--- config.mk ---
export PLATFORM = asap7
export DESIGN_NAME = vector_lane_unpack_flat
export DESIGN_NICKNAME = d
export VERILOG_FILES = /design/src/rtl/vector_lane_unpack_pkg.sv /design/src/rtl/vector_lane_unpack_if.sv /design/src/rtl/vector_lane_unpack_lane_sub.sv /design/src/rtl/vector_lane_unpack.sv /design/src/flat_wrapper.sv
export SDC_FILE = /design/constraint.sdc
export NUM_CORES = 1
export LEC_CHECK = 0
export BUFFER_PORTS_ARGS = -buffer_cell BUFx2_ASAP7_75t_R
export CAP_MARGIN = 0
export CORE_AREA = 1 1 37.9 38.1
export CORNER = BC
export DETAILED_ROUTE_END_ITERATION = 10
export DIE_AREA = 0 0 38.9 39.1
export GPL_TIMING_DRIVEN = 0
export SLEW_MARGIN = 20
export SYNTH_ARGS = -nofsm -noshare
export SYNTH_HDL_FRONTEND = slang
export SYNTH_HIERARCHICAL = 1
export SYNTH_MINIMUM_KEEP_SIZE = 0
export SYNTH_SLANG_ARGS = --single-unit
--- constraint.sdc ---
# times in ps, capacitances in fF
create_clock -name clk -period 520 [get_ports clk]
set_input_delay 52 -clock clk [delete_from_list [all_inputs] [get_ports clk]]
set_output_delay 52 -clock clk [all_outputs]
set_load 0.5 [all_outputs]
--- src/rtl/vector_lane_unpack_pkg.sv ---
// Shared types, sizes and index helpers for vector_lane_unpack.
package vector_lane_unpack_pkg;

  localparam int unsigned LANES      = 8;
  localparam int unsigned VEC_ELEMS  = 16;
  localparam int unsigned ELEM_W     = 64;
  localparam int unsigned FIELD_W    = 8;
  localparam int unsigned FIELD_LSB  = 32;
  localparam int unsigned SCALAR_W   = 32;
  localparam int unsigned IN_W       = LANES * FIELD_W;
  localparam int unsigned VEC_W      = VEC_ELEMS * ELEM_W;
  localparam int unsigned LANE_IDX_W = $clog2(LANES);

  typedef logic [FIELD_W-1:0] lane_t;
  typedef logic [ELEM_W-1:0]  elem_t;
  typedef logic [VEC_W-1:0]   vec_t;
  typedef logic [IN_W-1:0]    word_t;

  typedef enum logic [1:0] {IDLE, UNPACK, HOLD} state_t;

  // Lane 0 and element 0 sit at the MSB end of their buses.
  function automatic int unsigned lane_lsb(input int unsigned idx);
    return IN_W - FIELD_W * (idx + 1);
  endfunction

  function automatic int unsigned field_lsb(input int unsigned idx);
    return VEC_W - ELEM_W * (idx + 1) + FIELD_LSB;
  endfunction

endpackage

--- src/rtl/vector_lane_unpack_if.sv ---
// Input word / output vector handshake bundle for vector_lane_unpack.
// VLU_BASE_MERGE_EN adds the base_vec input.
interface vector_lane_unpack_if;
  import vector_lane_unpack_pkg::*;

  logic                in_valid;
  logic                in_ready;
  word_t               in_data;
  logic [SCALAR_W-1:0] in_scalar;
  logic                out_valid;
  logic                out_ready;
  vec_t                out_vec;
  logic                busy;
`ifdef VLU_BASE_MERGE_EN
  vec_t                base_vec;

  modport master (output in_valid, in_data, in_scalar, out_ready, base_vec,
                  input  in_ready, out_valid, out_vec, busy);
  modport slave  (input  in_valid, in_data, in_scalar, out_ready, base_vec,
                  output in_ready, out_valid, out_vec, busy);
`else
  modport master (output in_valid, in_data, in_scalar, out_ready,
                  input  in_ready, out_valid, out_vec, busy);
  modport slave  (input  in_valid, in_data, in_scalar, out_ready,
                  output in_ready, out_valid, out_vec, busy);
`endif
endinterface

--- src/rtl/vector_lane_unpack_lane_sub.sv ---
// Per-lane field recovery: lane minus scalar byte, modulo 2^FIELD_W.
module vlu_lane_sub
  import vector_lane_unpack_pkg::*;
(
  input  lane_t lane_i,
  input  lane_t scalar_i,
  output lane_t field_o
);

  assign field_o = lane_i - scalar_i;

endmodule

--- src/rtl/vector_lane_unpack.sv ---
// Unpacks 8 byte lanes into the field bits of a 16x64-bit vector, one lane per cycle.
// Define VLU_BASE_MERGE_EN to seed the vector from base_vec instead of zero.
module vector_lane_unpack
  import vector_lane_unpack_pkg::*;
(
  input logic                  clk,
  input logic                  rst,
  vector_lane_unpack_if.slave  bus
);

  state_t                  state_q, state_d;
  logic [LANE_IDX_W-1:0]   lane_idx_q, lane_idx_d;
  word_t                   data_q, data_d;
  lane_t                   scalar_q, scalar_d;
  vec_t                    vec_q, vec_d;
  logic                    out_valid_q, out_valid_d;
  logic                    in_ready_q, in_ready_d;
  logic                    busy_q, busy_d;

  lane_t                   cur_lane;
  lane_t                   field;
  vec_t                    seed_vec;
  logic                    unused_scalar_hi;

`ifdef VLU_BASE_MERGE_EN
  assign seed_vec = bus.base_vec;
`else
  assign seed_vec = '0;
`endif

  assign unused_scalar_hi = ^bus.in_scalar[SCALAR_W-1:FIELD_W];

  assign cur_lane = data_q[lane_lsb(32'(lane_idx_q)) +: FIELD_W];

  vlu_lane_sub u_lane_sub (
    .lane_i   (cur_lane),
    .scalar_i (scalar_q),
    .field_o  (field)
  );

  always_comb begin
    state_d     = state_q;
    lane_idx_d  = lane_idx_q;
    data_d      = data_q;
    scalar_d    = scalar_q;
    vec_d       = vec_q;
    out_valid_d = out_valid_q;
    in_ready_d  = in_ready_q;
    busy_d      = busy_q;
    unique case (state_q)
      IDLE: begin
        if (bus.in_valid && in_ready_q) begin
          data_d     = bus.in_data;
          scalar_d   = bus.in_scalar[FIELD_W-1:0];
          vec_d      = seed_vec;
          lane_idx_d = '0;
          state_d    = UNPACK;
          in_ready_d = 1'b0;
          busy_d     = 1'b1;
        end
      end
      UNPACK: begin
        vec_d[field_lsb(32'(lane_idx_q)) +: FIELD_W] = field;
        lane_idx_d = lane_idx_q + 1'b1;
        if (lane_idx_q == LANE_IDX_W'(LANES - 1)) begin
          state_d     = HOLD;
          out_valid_d = 1'b1;
        end
      end
      HOLD: begin
        if (out_valid_q && bus.out_ready) begin
          out_valid_d = 1'b0;
          state_d     = IDLE;
          in_ready_d  = 1'b1;
          busy_d      = 1'b0;
        end
      end
      default: begin
        state_d    = IDLE;
        in_ready_d = 1'b1;
        busy_d     = 1'b0;
      end
    endcase
  end

  always_ff @(posedge clk or posedge rst) begin
    if (rst) begin
      state_q     <= IDLE;
      lane_idx_q  <= '0;
      data_q      <= '0;
      scalar_q    <= '0;
      vec_q       <= '0;
      out_valid_q <= 1'b0;
      in_ready_q  <= 1'b1;
      busy_q      <= 1'b0;
    end else begin
      state_q     <= state_d;
      lane_idx_q  <= lane_idx_d;
      data_q      <= data_d;
      scalar_q    <= scalar_d;
      vec_q       <= vec_d;
      out_valid_q <= out_valid_d;
      in_ready_q  <= in_ready_d;
      busy_q      <= busy_d;
    end
  end

  assign bus.in_ready  = in_ready_q;
  assign bus.out_valid = out_valid_q;
  assign bus.out_vec   = vec_q;
  assign bus.busy      = busy_q;

endmodule
--- src/flat_wrapper.sv ---
// flat-port wrapper written by rule: the top's interface ports become plain ports
module vector_lane_unpack_flat import vector_lane_unpack_pkg::*;
  (clk, rst, bus_in_valid, bus_in_data, bus_in_scalar, bus_out_ready, bus_in_ready, bus_out_valid, bus_out_vec, bus_busy);
  vector_lane_unpack_if bus_i ();
  input logic clk;
  input logic rst;
  input wire logic [$bits(bus_i.in_valid)-1:0] bus_in_valid;
  input wire logic [$bits(bus_i.in_data)-1:0] bus_in_data;
  input wire logic [$bits(bus_i.in_scalar)-1:0] bus_in_scalar;
  input wire logic [$bits(bus_i.out_ready)-1:0] bus_out_ready;
  output wire logic [$bits(bus_i.in_ready)-1:0] bus_in_ready;
  output wire logic [$bits(bus_i.out_valid)-1:0] bus_out_valid;
  output wire logic [$bits(bus_i.out_vec)-1:0] bus_out_vec;
  output wire logic [$bits(bus_i.busy)-1:0] bus_busy;
  assign bus_i.in_valid = bus_in_valid;
  assign bus_i.in_data = bus_in_data;
  assign bus_i.in_scalar = bus_in_scalar;
  assign bus_i.out_ready = bus_out_ready;
  assign bus_in_ready = bus_i.in_ready;
  assign bus_out_valid = bus_i.out_valid;
  assign bus_out_vec = bus_i.out_vec;
  assign bus_busy = bus_i.busy;
  vector_lane_unpack u_core (.clk(clk), .rst(rst), .bus(bus_i));
endmodule
--- asap7_excerpts/config.mk ---
# Excerpt of asap7/config.mk
# A value set with ?= is a default, which the design's own settings replace.
export DONT_USE_CELLS          = *x1p*_ASAP7* *xp*_ASAP7*
export DONT_USE_CELLS          += SDF* ICG*
export IO_PLACER_H             ?= M4
export IO_PLACER_V             ?= M5
export PLACE_DENSITY ?= 0.60
export MIN_ROUTING_LAYER       ?= M2
export MIN_CLK_ROUTING_LAYER   ?= M4
export MAX_ROUTING_LAYER       ?= M7
--- asap7_excerpts/tech.lef ---
# Excerpt of asap7/lef/asap7_tech_1x_201209.lef
LAYER M1
  TYPE ROUTING ;
  DIRECTION VERTICAL ;
  PITCH 0.036 ;
  WIDTH 0.018 ;
END M1
LAYER M2
  TYPE ROUTING ;
  DIRECTION HORIZONTAL ;
  WIDTH 0.018 ;
  PITCH 0.045 0.036 ;
END M2
LAYER M3
  TYPE ROUTING ;
  DIRECTION VERTICAL ;
  PITCH 0.036 ;
  WIDTH 0.018 ;
END M3
LAYER M4
  TYPE ROUTING ;
  DIRECTION HORIZONTAL ;
  PITCH 0.048 ;
  WIDTH 0.024 ;
END M4
LAYER M5
  TYPE ROUTING ;
  DIRECTION VERTICAL ;
  PITCH 0.048 ;
  WIDTH 0.024 ;
END M5
LAYER M6
  TYPE ROUTING ;
  DIRECTION HORIZONTAL ;
  PITCH 0.064 ;
  WIDTH 0.032 ;
END M6
LAYER M7
  TYPE ROUTING ;
  DIRECTION VERTICAL ;
  PITCH 0.064 ;
  WIDTH 0.032 ;
  TYPE ROUTING ;
  DIRECTION VERTICAL ;
END M7
# Excerpt of asap7/lef/asap7sc7p5t_28_R_1x_220121a.lef
SITE asap7sc7p5t
  CLASS CORE ;
  SIZE 0.054 BY 0.270 ;
END asap7sc7p5t
--- asap7_excerpts/setRC.tcl ---
# Excerpt of asap7/setRC.tcl
# kohm/um and fF/um, for estimates until the routed wires are extracted.
set_layer_rc -layer M2 -resistance 4.62311E-02 -capacitance 1.84542E-01
set_layer_rc -layer M3 -resistance 3.63251E-02 -capacitance 1.53955E-01
set_layer_rc -layer M4 -resistance 2.03083E-02 -capacitance 1.89434E-01
set_layer_rc -layer M5 -resistance 1.93005E-02 -capacitance 1.71593E-01
set_layer_rc -layer M6 -resistance 1.18619E-02 -capacitance 1.76146E-01
set_layer_rc -layer M7 -resistance 1.25311E-02 -capacitance 1.47030E-01
set_wire_rc -signal -resistance 3.23151E-02 -capacitance 1.73323E-01
set_wire_rc -clock -resistance 5.13971E-02 -capacitance 1.44549E-01
--- asap7_excerpts/cells.lib ---
/* An excerpt, not the whole library; the values are those that the flow read. It holds, for a
   selection of cell families, the type with the most total area after synthesis. It also covers
   part of the worst setup path after layout. Delay tables are given for some arcs of that path, cut
   to the rows and columns near its slews and loads. Where several tables fit an arc's edges, the
   slowest sets its delay; tables that set no delay on this path are left out. All files have the
   units and conditions of the first. Other cells, attributes and tables are omitted. */
/* asap7/lib/NLDM/asap7sc7p5t_AO_RVT_FF_nldm_211120.lib.gz */
library (asap7sc7p5t_AO_RVT_FF_nldm_211120) {
  delay_model : table_lookup;
  capacitive_load_unit (1,ff);
  leakage_power_unit : "1pW";
  time_unit : "1ps";
  voltage_unit : "1V";
  nom_temperature : 0;
  nom_voltage : 0.77;
  operating_conditions (PVT_0P77V_0C) {
    process : 1;
    temperature : 0;
    voltage : 0.77;
  }
  lu_table_template (delay_template_7x7_x1) {
    variable_1 : input_net_transition;
    variable_2 : total_output_net_capacitance;
  }
  cell (AO21x1_ASAP7_75t_R) {
    area : 0.08748;
    pin (Y) {
      direction : output;
      function : "(A1 * A2) + (B)";
      max_capacitance : 46.08;
      timing () {
        related_pin : "B";
        timing_sense : positive_unate;
        timing_type : combinational;
        when : "(!A1 * A2)";
        cell_fall (delay_template_7x7_x1) {
          index_1 ("20, 40");
          index_2 ("0.72, 1.44, 2.88");
          values ( \
            "18.1893, 20.3957, 24.1997", \
            "21.4145, 23.7052, 27.5874" \
          );
        }
      }
    }
    pin (A1) {
      direction : input;
      capacitance : 0.620008;
    }
    pin (A2) {
      direction : input;
      capacitance : 0.634173;
    }
    pin (B) {
      direction : input;
      capacitance : 0.634463;
    }
  }
  cell (AO22x1_ASAP7_75t_R) {
    area : 0.13122;
    pin (Y) {
      direction : output;
      function : "(A1 * A2) + (B1 * B2)";
      max_capacitance : 46.08;
      timing () {
        related_pin : "A1";
        timing_sense : positive_unate;
        timing_type : combinational;
        when : "(A2 * !B1 * !B2)";
        cell_rise (delay_template_7x7_x1) {
          index_1 ("40, 80, 160");
          index_2 ("0.72, 1.44");
          values ( \
            "21.5205, 23.9699", \
            "25.5718, 28.0933", \
            "30.7533, 33.4255" \
          );
        }
      }
    }
    pin (A1) {
      direction : input;
      capacitance : 0.415121;
    }
    pin (A2) {
      direction : input;
      capacitance : 0.451093;
    }
    pin (B1) {
      direction : input;
      capacitance : 0.439486;
    }
    pin (B2) {
      direction : input;
      capacitance : 0.466129;
    }
  }
}
/* asap7/lib/NLDM/asap7sc7p5t_INVBUF_RVT_FF_nldm_220122.lib.gz */
library (asap7sc7p5t_INVBUF_RVT_FF_nldm_211120) {
  lu_table_template (delay_template_7x7_x1) {
    variable_1 : input_net_transition;
    variable_2 : total_output_net_capacitance;
  }
  cell (BUFx2_ASAP7_75t_R) {
    area : 0.0729;
    leakage_power () {
      value : 86.9786;
    }
    pin (Y) {
      direction : output;
      function : "A";
      max_capacitance : 92.16;
    }
    pin (A) {
      direction : input;
      capacitance : 0.577042;
    }
  }
  cell (INVx1_ASAP7_75t_R) {
    area : 0.04374;
    pin (Y) {
      direction : output;
      function : "!A";
      max_capacitance : 46.08;
      timing () {
        related_pin : "A";
        timing_sense : negative_unate;
        timing_type : combinational;
        cell_rise (delay_template_7x7_x1) {
          index_1 ("10, 20, 40");
          index_2 ("0.72, 1.44");
          values ( \
            "6.61307, 8.77241", \
            "8.68634, 11.5546", \
            "11.5826, 15.3862" \
          );
        }
      }
    }
    pin (A) {
      direction : input;
      capacitance : 0.683716;
    }
  }
}
/* asap7/lib/NLDM/asap7sc7p5t_OA_RVT_FF_nldm_211120.lib.gz */
library (asap7sc7p5t_OA_RVT_FF_nldm_211120) {
  lu_table_template (delay_template_7x7_x1) {
    variable_1 : input_net_transition;
    variable_2 : total_output_net_capacitance;
  }
  cell (OA21x2_ASAP7_75t_R) {
    area : 0.10206;
    leakage_power () {
      value : 118.393;
    }
    pin (Y) {
      direction : output;
      function : "(A1 * B) + (A2 * B)";
      max_capacitance : 92.16;
      timing () {
        related_pin : "A2";
        timing_sense : positive_unate;
        timing_type : combinational;
        cell_fall (delay_template_7x7_x1) {
          index_1 ("5, 10");
          index_2 ("1.44, 2.88, 5.76");
          values ( \
            "16.8908, 19.3758, 23.4994", \
            "18.2879, 20.7219, 24.8418" \
          );
        }
      }
    }
    pin (A1) {
      direction : input;
      capacitance : 0.618357;
    }
    pin (A2) {
      direction : input;
      capacitance : 0.64849;
    }
    pin (B) {
      direction : input;
      capacitance : 0.636321;
    }
  }
}
/* asap7/lib/NLDM/asap7sc7p5t_SIMPLE_RVT_FF_nldm_211120.lib.gz */
library (asap7sc7p5t_SIMPLE_RVT_FF_nldm_250407) {
  lu_table_template (delay_template_7x7) {
    variable_1 : input_net_transition;
    variable_2 : total_output_net_capacitance;
  }
  cell (AND2x2_ASAP7_75t_R) {
    area : 0.08748;
    pin (Y) {
      direction : output;
      function : "(A * B)";
      max_capacitance : 92.16;
      timing () {
        related_pin : "A";
        timing_sense : positive_unate;
        timing_type : combinational;
        cell_fall (delay_template_7x7) {
          index_1 ("40, 80");
          index_2 ("2.88, 5.76, 11.52");
          values ( \
            "27.4386, 31.3662, 38.4146", \
            "35.0937, 39.1746, 46.3279" \
          );
        }
      }
    }
    pin (A) {
      direction : input;
      capacitance : 0.565527;
    }
    pin (B) {
      direction : input;
      capacitance : 0.577011;
    }
  }
  cell (FAx1_ASAP7_75t_R) {
    area : 0.20412;
    pin (CON) {
      direction : output;
      function : "(!A * !B) + (!A * !CI) + (!B * !CI)";
      max_capacitance : 46.08;
      timing () {
        related_pin : "CI";
        timing_sense : negative_unate;
        timing_type : combinational;
        when : "(A * !B)";
        cell_fall (delay_template_7x7) {
          index_1 ("5, 10, 20");
          index_2 ("1.44, 2.88, 5.76");
          values ( \
            "14.0294, 19.9788, 31.7355", \
            "15.5025, 21.48, 33.2613", \
            "18.5059, 24.4997, 36.3204" \
          );
        }
      }
    }
    pin (SN) {
      direction : output;
      function : "(A * B * !CI) + (A * !B * CI) + (!A * B * CI) + (!A * !B * !CI)";
      max_capacitance : 46.08;
    }
    pin (A) {
      direction : input;
      capacitance : 2.04328;
    }
    pin (B) {
      direction : input;
      capacitance : 2.24198;
    }
    pin (CI) {
      direction : input;
      capacitance : 1.65129;
    }
  }
}
/* asap7/lib/NLDM/asap7sc7p5t_SEQ_RVT_FF_nldm_220123.lib */
library (asap7sc7p5t_SEQ_RVT_FF_nldm_220123) {
  lu_table_template (delay_template_7x7) {
    variable_1 : input_net_transition;
    variable_2 : total_output_net_capacitance;
  }
  cell (DFFASRHQNx1_ASAP7_75t_R) {
    area : 0.37908;
    leakage_power () {
      value : 190.671;
    }
    pin (QN) {
      direction : output;
      function : "IQN";
      max_capacitance : 46.08;
      timing () {
        related_pin : "CLK";
        timing_sense : non_unate;
        timing_type : rising_edge;
        cell_rise (delay_template_7x7) {
          index_1 ("5, 10, 20, 40");
          index_2 ("5.76, 11.52");
          values ( \
            "55.9834, 72.4464", \
            "57.5094, 74.0094", \
            "60.2201, 76.7139", \
            "64.1477, 80.6348" \
          );
        }
      }
    }
    pin (CLK) {
      direction : input;
      capacitance : 0.503152;
    }
    pin (D) {
      direction : input;
      capacitance : 0.623429;
    }
    pin (RESETN) {
      direction : input;
      capacitance : 0.802909;
    }
    pin (SETN) {
      direction : input;
      capacitance : 1.16446;
    }
    ff (IQN,IQNN) {
      clear : "!SETN";
      clocked_on : "CLK";
      next_state : "!D";
      preset : "!RESETN";
    }
  }
}
---- After elaboration in Yosys (flattened, before gate mapping) ----
Cells that the tools add are included.
storage, ports and cells
  logic and storage cells ................. 52
  memories kept ........................... 0
  RAM bits ................................ 0
  bits of input ports ..................... 100
  memory bits (read-only) ................. 0
  bits in registers ....................... 1,104
  bits in latches ......................... 0
  output and inout port bits .............. 1,027
cells by class
  divide/modulo/power cells ............... 0
  eq/ne operators ......................... 6
  mux-type cells .......................... 17
  shift operators ......................... 3
  bitwise gates (word level) .............. 1
  $lt $le $gt $ge ......................... 0
  add/subtract/negate cells ............... 7
  multiply operators ...................... 0
  reduce and logical (&&, ||, !) cells .... 10
operators with widths
  kind                                                                       count
  1024-bit one-hot mux with 2 select lines                                   1
  1024-bit bitwise mux                                                       1
  1024-bit 2-to-1 mux                                                        1
  8-bit by 34-bit variable shift with 1024-bit output, first input constant  1
  8-bit by 34-bit indexed part select with 1024-bit output                   1
  64-bit by 33-bit indexed part select with 8-bit output                     1
  32-bit negation with 34-bit output                                         1
  32-bit by 6-bit adder with 32-bit output, second input constant            1
  11-bit by 32-bit subtractor with 32-bit output, first input constant       1
  7-bit by 32-bit subtractor with 32-bit output, first input constant        1
  3-bit AND reduction                                                        3
  8-bit subtractor                                                           1
  2-bit 2-to-1 mux                                                           3
  2-bit by 1-bit inequality test with 1-bit output, second input constant    3
  1-bit one-hot mux with 3 select lines                                      2
  2-bit one-hot mux with 3 select lines                                      1
  3-bit one-hot mux with 2 select lines                                      1
  1-bit 2-to-1 mux                                                           5
  3-bit by 1-bit adder with 4-bit output, second input constant              1
  2-bit AND reduction                                                        2
  2-bit nonzero test                                                         2
  3-bit by 1-bit adder with 3-bit output, second input constant              1
  3-bit == test, second input constant                                       1
  3-bit 2-to-1 mux                                                           1
  other kinds (6)                                                            7

---- Logic depth before layout (Yosys ltp) ----
  depth after elaboration ................. 7
  gate-level depth with buffers ........... 14
  mapped depth without buffers ............ 12

---- Cells and area by module ----
The synthesis kept the hierarchy.
modules (own cells, without submodules)
  module              cells an instance  instances  area an instance (sq um)  sequential area each (sq um)
  vector_lane_unpack  1,575              1          167.918                   54.588
  vlu_lane_sub        51                 1          5.876                     0.000

---- Least setup slack after synthesis ----
OpenSTA, ideal clock, no wires.
  path kind ............................... reg2reg
  start ................................... reg u_core.lane_idx_q[0]
  end ..................................... reg u_core.vec_q[870], in the netlist u_core/bus.out_vec[870]
  setup time .............................. 14.9 ps
  path slack .............................. 199.0 ps
  path buffers ............................ 0
  arrival ................................. 306.1 ps
  period minus slack after synthesis ...... 321.0 ps
  cell stages (with the launch flop) ...... 13
  required time ........................... 505.1 ps
  cell sequence ........................... DFFASRHQNx1 INVx1 AND2x2 AO222x2 OA21x2 INVx1 AND2x2 FAx1 AO21x1 AO221x1 OA211x2 XNOR2x2 AO22x1
between the ends
  word-level cells in the longest chain between the ends .. 7
  elaborated cells on any way between the ends .. 11
  those cells by class .................... 6 x add/sub; 3 x shift; 2 x mux
RTL lines
  what                                                      line                               source
  from (decl)                                               vector_lane_unpack.sv:12           logic [LANE_IDX_W-1:0] lane_idx_q, lane_idx_d;
  from (signal assigned)                                    vector_lane_unpack.sv:98           lane_idx_q <= lane_idx_d;
  3-bit by 1-bit adder with 4-bit output                    vector_lane_unpack_pkg.sv:23       return IN_W - FIELD_W * (idx + 1);
  7-bit by 32-bit subtractor with 32-bit output             vector_lane_unpack_pkg.sv:23
  64-bit by 33-bit indexed part select with 8-bit output    vector_lane_unpack.sv:33           assign cur_lane = data_q[lane_lsb(32'(lane_idx_q)) +: FIELD_W];
  via u_core.cur_lane[0]                                    vector_lane_unpack.sv:20           lane_t cur_lane;
  8-bit subtractor                                          vector_lane_unpack_lane_sub.sv:10  assign field_o = lane_i - scalar_i;
  via u_core.field[6]                                       vector_lane_unpack.sv:21           lane_t field;
  8-bit by 34-bit indexed part select with 1024-bit output  vector_lane_unpack.sv:63           vec_d[field_lsb(32'(lane_idx_q)) +: FIELD_W] = field;
  1024-bit bitwise mux                                      vector_lane_unpack.sv:63
  1024-bit one-hot mux with 2 select lines                  vector_lane_unpack.sv:50           unique case (state_q)
  to (signal assigned)                                      vector_lane_unpack.sv:101          vec_q <= vec_d;
  to (decl)                                                 vector_lane_unpack.sv:15           vec_t vec_q, vec_d;
The timed path passes the listed nets, and every way through them passes these cells.
A chain may end at the register's enable or synchronous reset.

---- Worst setup path in the final report ----
  start ................................... reg u_core.lane_idx_q[0]
  end ..................................... reg u_core.vec_q[678], in the netlist u_core/bus.out_vec[678]
Same word-level chain as after synthesis.

---- Use of the excerpt's cells after synthesis ----
instances and area
  cell              count  area of all instances (sq um)
  BUFx2             976    71.150
  DFFASRHQNx1       144    54.588
  OA21x2            82     8.369
  AO22x1            57     7.480
  INVx1             121    5.293
  AO21x1            51     4.461
  AND2x2            9      0.787
  FAx1              1      0.204
  other types (30)  185    21.462
  all cells         1,626  173.794

---- Slew, load and delay along the final worst setup path ----
With extracted wires. A load is pins plus wire; the timer also models wire resistance, so a delay can differ from the table's value at that load.
start of the path
  path kind ............................... reg2reg
  clock arrival at the launching flip-flop .. 63.9 ps
arcs
  cell         arc        transitions   wire delay to the input (ps)  input transition (ps)  output load (fF)  arc delay (ps)  output arrival (ps)
  DFFASRHQNx1  CLK -> QN  rise -> rise  0.0                           11.8                   7.86              63.6            127.6
  INVx1        A -> Y     rise -> fall  0.8                           57.7                   8.59              36.7            165.0
  AND2x2       A -> Y     fall -> fall  1.8                           57.6                   7.21              36.0            202.8
  AO222x2      A2 -> Y    fall -> fall  0.6                           23.7                   0.68              33.1            236.6
  OA21x2       A2 -> Y    fall -> fall  0.0                           9.2                    3.07              20.5            257.2
  INVx1        A -> Y     fall -> rise  0.6                           13.2                   1.12              8.6             266.4
  AND2x2       A -> Y     rise -> rise  0.1                           10.4                   1.68              16.1            282.5
  FAx1         CI -> CON  rise -> fall  0.1                           9.4                    1.78              16.7            299.3
  AO21x1       B -> Y     fall -> fall  0.2                           29.2                   1.36              21.6            321.1
  AO221x1      B1 -> Y    fall -> fall  0.1                           10.7                   0.55              19.7            341.0
  OA211x2      B -> Y     fall -> fall  0.0                           7.8                    1.12              25.8            366.9
  XNOR2x2      B -> Y     fall -> rise  0.1                           10.2                   13.17             31.7            398.7
  AO22x1       A1 -> Y    rise -> rise  13.3                          61.5                   0.79              23.9            435.9
end of the path
  arrival ................................. 435.9 ps
  required time ........................... 568.7 ps
  path slack .............................. 132.8 ps

==> impl_metrics.json <==
{
  "rsz0062_at_grt": "no",
  "synthXorXnorAreaFrac_pct": 1.11,
  "cp.arrival_ps": 436,
  "fin_crit_ps": 387,
  "max-slew-margin-rel_pct": 71.1,
  "numCtsBuffers": 17,
  "design.die.area_sq_mm": 0.00152,
  "clock_latency_ps": 66,
  "synth_commonest_cells": "BUFx2, DFFASRHQNx1, INVx1",
  "min_path_type": "in -> reg",
  "synth.area.top_cells": "BUFx2, DFFASRHQNx1, OA21x2",
  "power.total_uw": 3170,
  "gp_congestion": 0.557,
  "intPower_uw": 1870,
  "syn_area_sq_um": 174,
  "io_pins": 1127,
  "switching_power_uw": 1300,
  "routed_via_density": 4.27,
  "tightestPinTransition_ps": 92.4,
  "skew_ps": 9.35,
  "status": "finished clean",
  "cts.path.max_buffers": 2,
  "cts-root-buf": "BUFx8",
  "crit_required_ps": 569,
  "num_rows": 137,
  "synthCells": 1626,
  "wire_per_inst_um": 1.85,
  "cts_tree": "built",
  "antenna_cells": 0,
  "yosysMostFrequentCell": "BUFx2",
  "ant_nets": 0,
  "endpoint_kind": "flip-flop",
  "drc_errors": 0,
  "power_leakage_uw": 0.134,
  "fp.dieW_um": 38.9,
  "postCtsHoldBufs": 68,
  "fin_tns_setup_ps": 0,
  "multi_input_area_sq_um": 40.7,
  "grt_pass1_vias": 12800,
  "stdcell_count": 3322,
  "seq_area_sq_um": 54.6,
  "post_cts.repair.setup_buffers": 0,
  "worstPathMaxFanout": 10,
  "timing.fmax_mhz": 2580,
  "avgSynthCellArea_sq_um": 0.107,
  "routed_wl_um": 6140,
  "grt_overflow": 0,
  "cts.sinks": 144,
  "hpwl_um": 5400,
  "cap_violations": 0,
  "dp_cells": 3218,
  "grtUsageTotal_pct": 4.69,
  "worstSetupStartpointType": "flip-flop",
  "dr.pass1.iters": 3,
  "clk_pin_slew_ps": 12,
  "ys_ff_latch": 144,
  "p_clk_share_pct": 18.8,
  "area_growth_syn_to_layout_pct": 48.7,
  "drv_slew": 0,
  "fin_crit_sh_pct": 74.5,
  "synth_seq_area_share_pct": 31.4,
  "drt_iter0_markers": 131,
  "switching_share_pct": 41.1,
  "grt_pass1_wl_um": 8340,
  "synth_comb_area_leader": "buffers and inverters",
  "yosys.area_share.simple_pct": 6.16,
  "ys_types": 38,
  "grt_start_max_net_pins": 46,
  "synth-compound-area-share_pct": 15.8,
  "fin_nets": 3067,
  "fp.dieH_um": 39.1,
  "async_flop_share_pct": 100,
  "pwr-share-comb_pct": 56.7,
  "critPathKind": "reg -> reg",
  "synth_warnings": 34,
  "synthFlopType": "DFFASRHQNx1",
  "fill_cells": 5715,
  "core_sq_mm": 0.00136,
  "synth_top_area_cell": "BUFx2",
  "ir_drop_mv": 6.65,
  "setup_violations": 0,
  "seqPwrFrac_pct": 24.5,
  "num_vias": 14200,
  "io_buffers": 142,
  "hold_viol_final": 0,
  "start_util_pct": 12.8,
  "synth_fa_ha_area_share_pct": 0.344,
  "p_per_area_mw_per_mm2": 12300,
  "htree_levels": 4,
  "drive_above_1_share_pct": 47.6,
  "synth_top_area_share_pct": 40.9,
  "cts_resized": 0
}
## layer usage
metal | wire [um] | share of wire (%) | GRT usage, %
M7 | 0 | 0 | 0
M6 | 0 | 0 | 0
M5 | 435 | 7.1 | 1.86
M4 | 765 | 12 | 3.17
M3 | 2870 | 47 | 9.46
M2 | 2070 | 34 | 8.54
## registers in the layout, summed over array words and instances, names as in the netlist
| name | flops |
|---|---|
| u_core/bus.out_valid | 1 |
| u_core/data_q | 64 |
| u_core/bus.out_vec | 64 |
| u_core/lane_idx_q | 3 |
| u_core/scalar_q | 8 |
| u_core/bus.in_ready | 1 |
| u_core/state_q | 2 |
| u_core/bus.busy | 1 |
## kinds of logic after synthesis
group | Yosys count
buf+inv | 1115
compound gates | 242
flops | 144
simple gates | 107
xor+xnor | 12
fa+ha+maj | 4
other cells | 2
## worst max-delay path: stages (launching register included)
cell and delay, ps:
DFFASRHQNx1 64, INVx1 37, AND2x2 36, AO222x2 33
OA21x2 21, INVx1 9, AND2x2 16, FAx1 17
AO21x1 22, AO221x1 20, OA211x2 26, XNOR2x2 32
AO22x1 24
## power groups by stage
| stage | clock, uW | combinational, uW | sequential [uW] |
|---|---|---|---|
| 5_1_grt | 630 | 1920 | 784 |
| 4_1_cts | 613 | 1830 | 777 |
| 6_report | 596 | 1800 | 776 |
| 2_1_floorplan | 0 | 1280 | 780 |
| 3_3_place_gp | 0 | 1780 | 794 |
| 3_5_place_dp | 0 | 1810 | 787 |
## layout make-up
cell class,count,share of cell area (%)
buffer,993,28.3
sequential,144,21.1
tie,1104,18.7
multi-input combinational,365,15.7
timing repair buffer,219,6.49
tap,343,3.87
inverter,122,2.09
clock buffer,17,2.05
clock inverter,15,1.68
## per-stage QoR
step	cell area (sq um)	worst slack [ps]	hold slack [ps]	utilization [%]
global placement	242	-69.3	39.4	17.8
global route	258	123	1.54	19.0
floorplan	222	93.8	38.2	-
CTS	258	135	0.501	19.0
finish	258	133	7.38	19.0
detailed placement	244	141	39.9	17.9
## final timing paths
kind / to / slack, ps / cells past startpoint / from
worst max-delay path: u_core/bus.out_vec[678] / 133 / 12 / u_core/lane_idx_q[0]
worst min-delay path: u_core/scalar_q[4] / 7 / 2 / bus_in_scalar[4]
worst max register to register: u_core/bus.out_vec[678] / 133 / 12 / u_core/lane_idx_q[0]
worst min register to register: u_core/bus.in_ready / 40 / 1 / u_core/bus.in_ready
max in group asynchronous: u_core/bus.in_ready / 403 / 5 / rst
min in group asynchronous: u_core/bus.out_vec[993] / 15 / 3 / rst
## placed cells by master (no fill, tap or decap), drive strengths merged, types with 10 or more instances in the layout
cell type and n:
BUF 1229, OR3 12, TIELO 960, CKINVDC 12, TIEHI 144, AND2 10
NAND2 53, OR2 11, INV 125, AO21 51, NOR2 10, DFFASRHQN 144
AO22 65, OA211 19, OA21 82
Note: power is estimated with default switching activity, not from simulation.
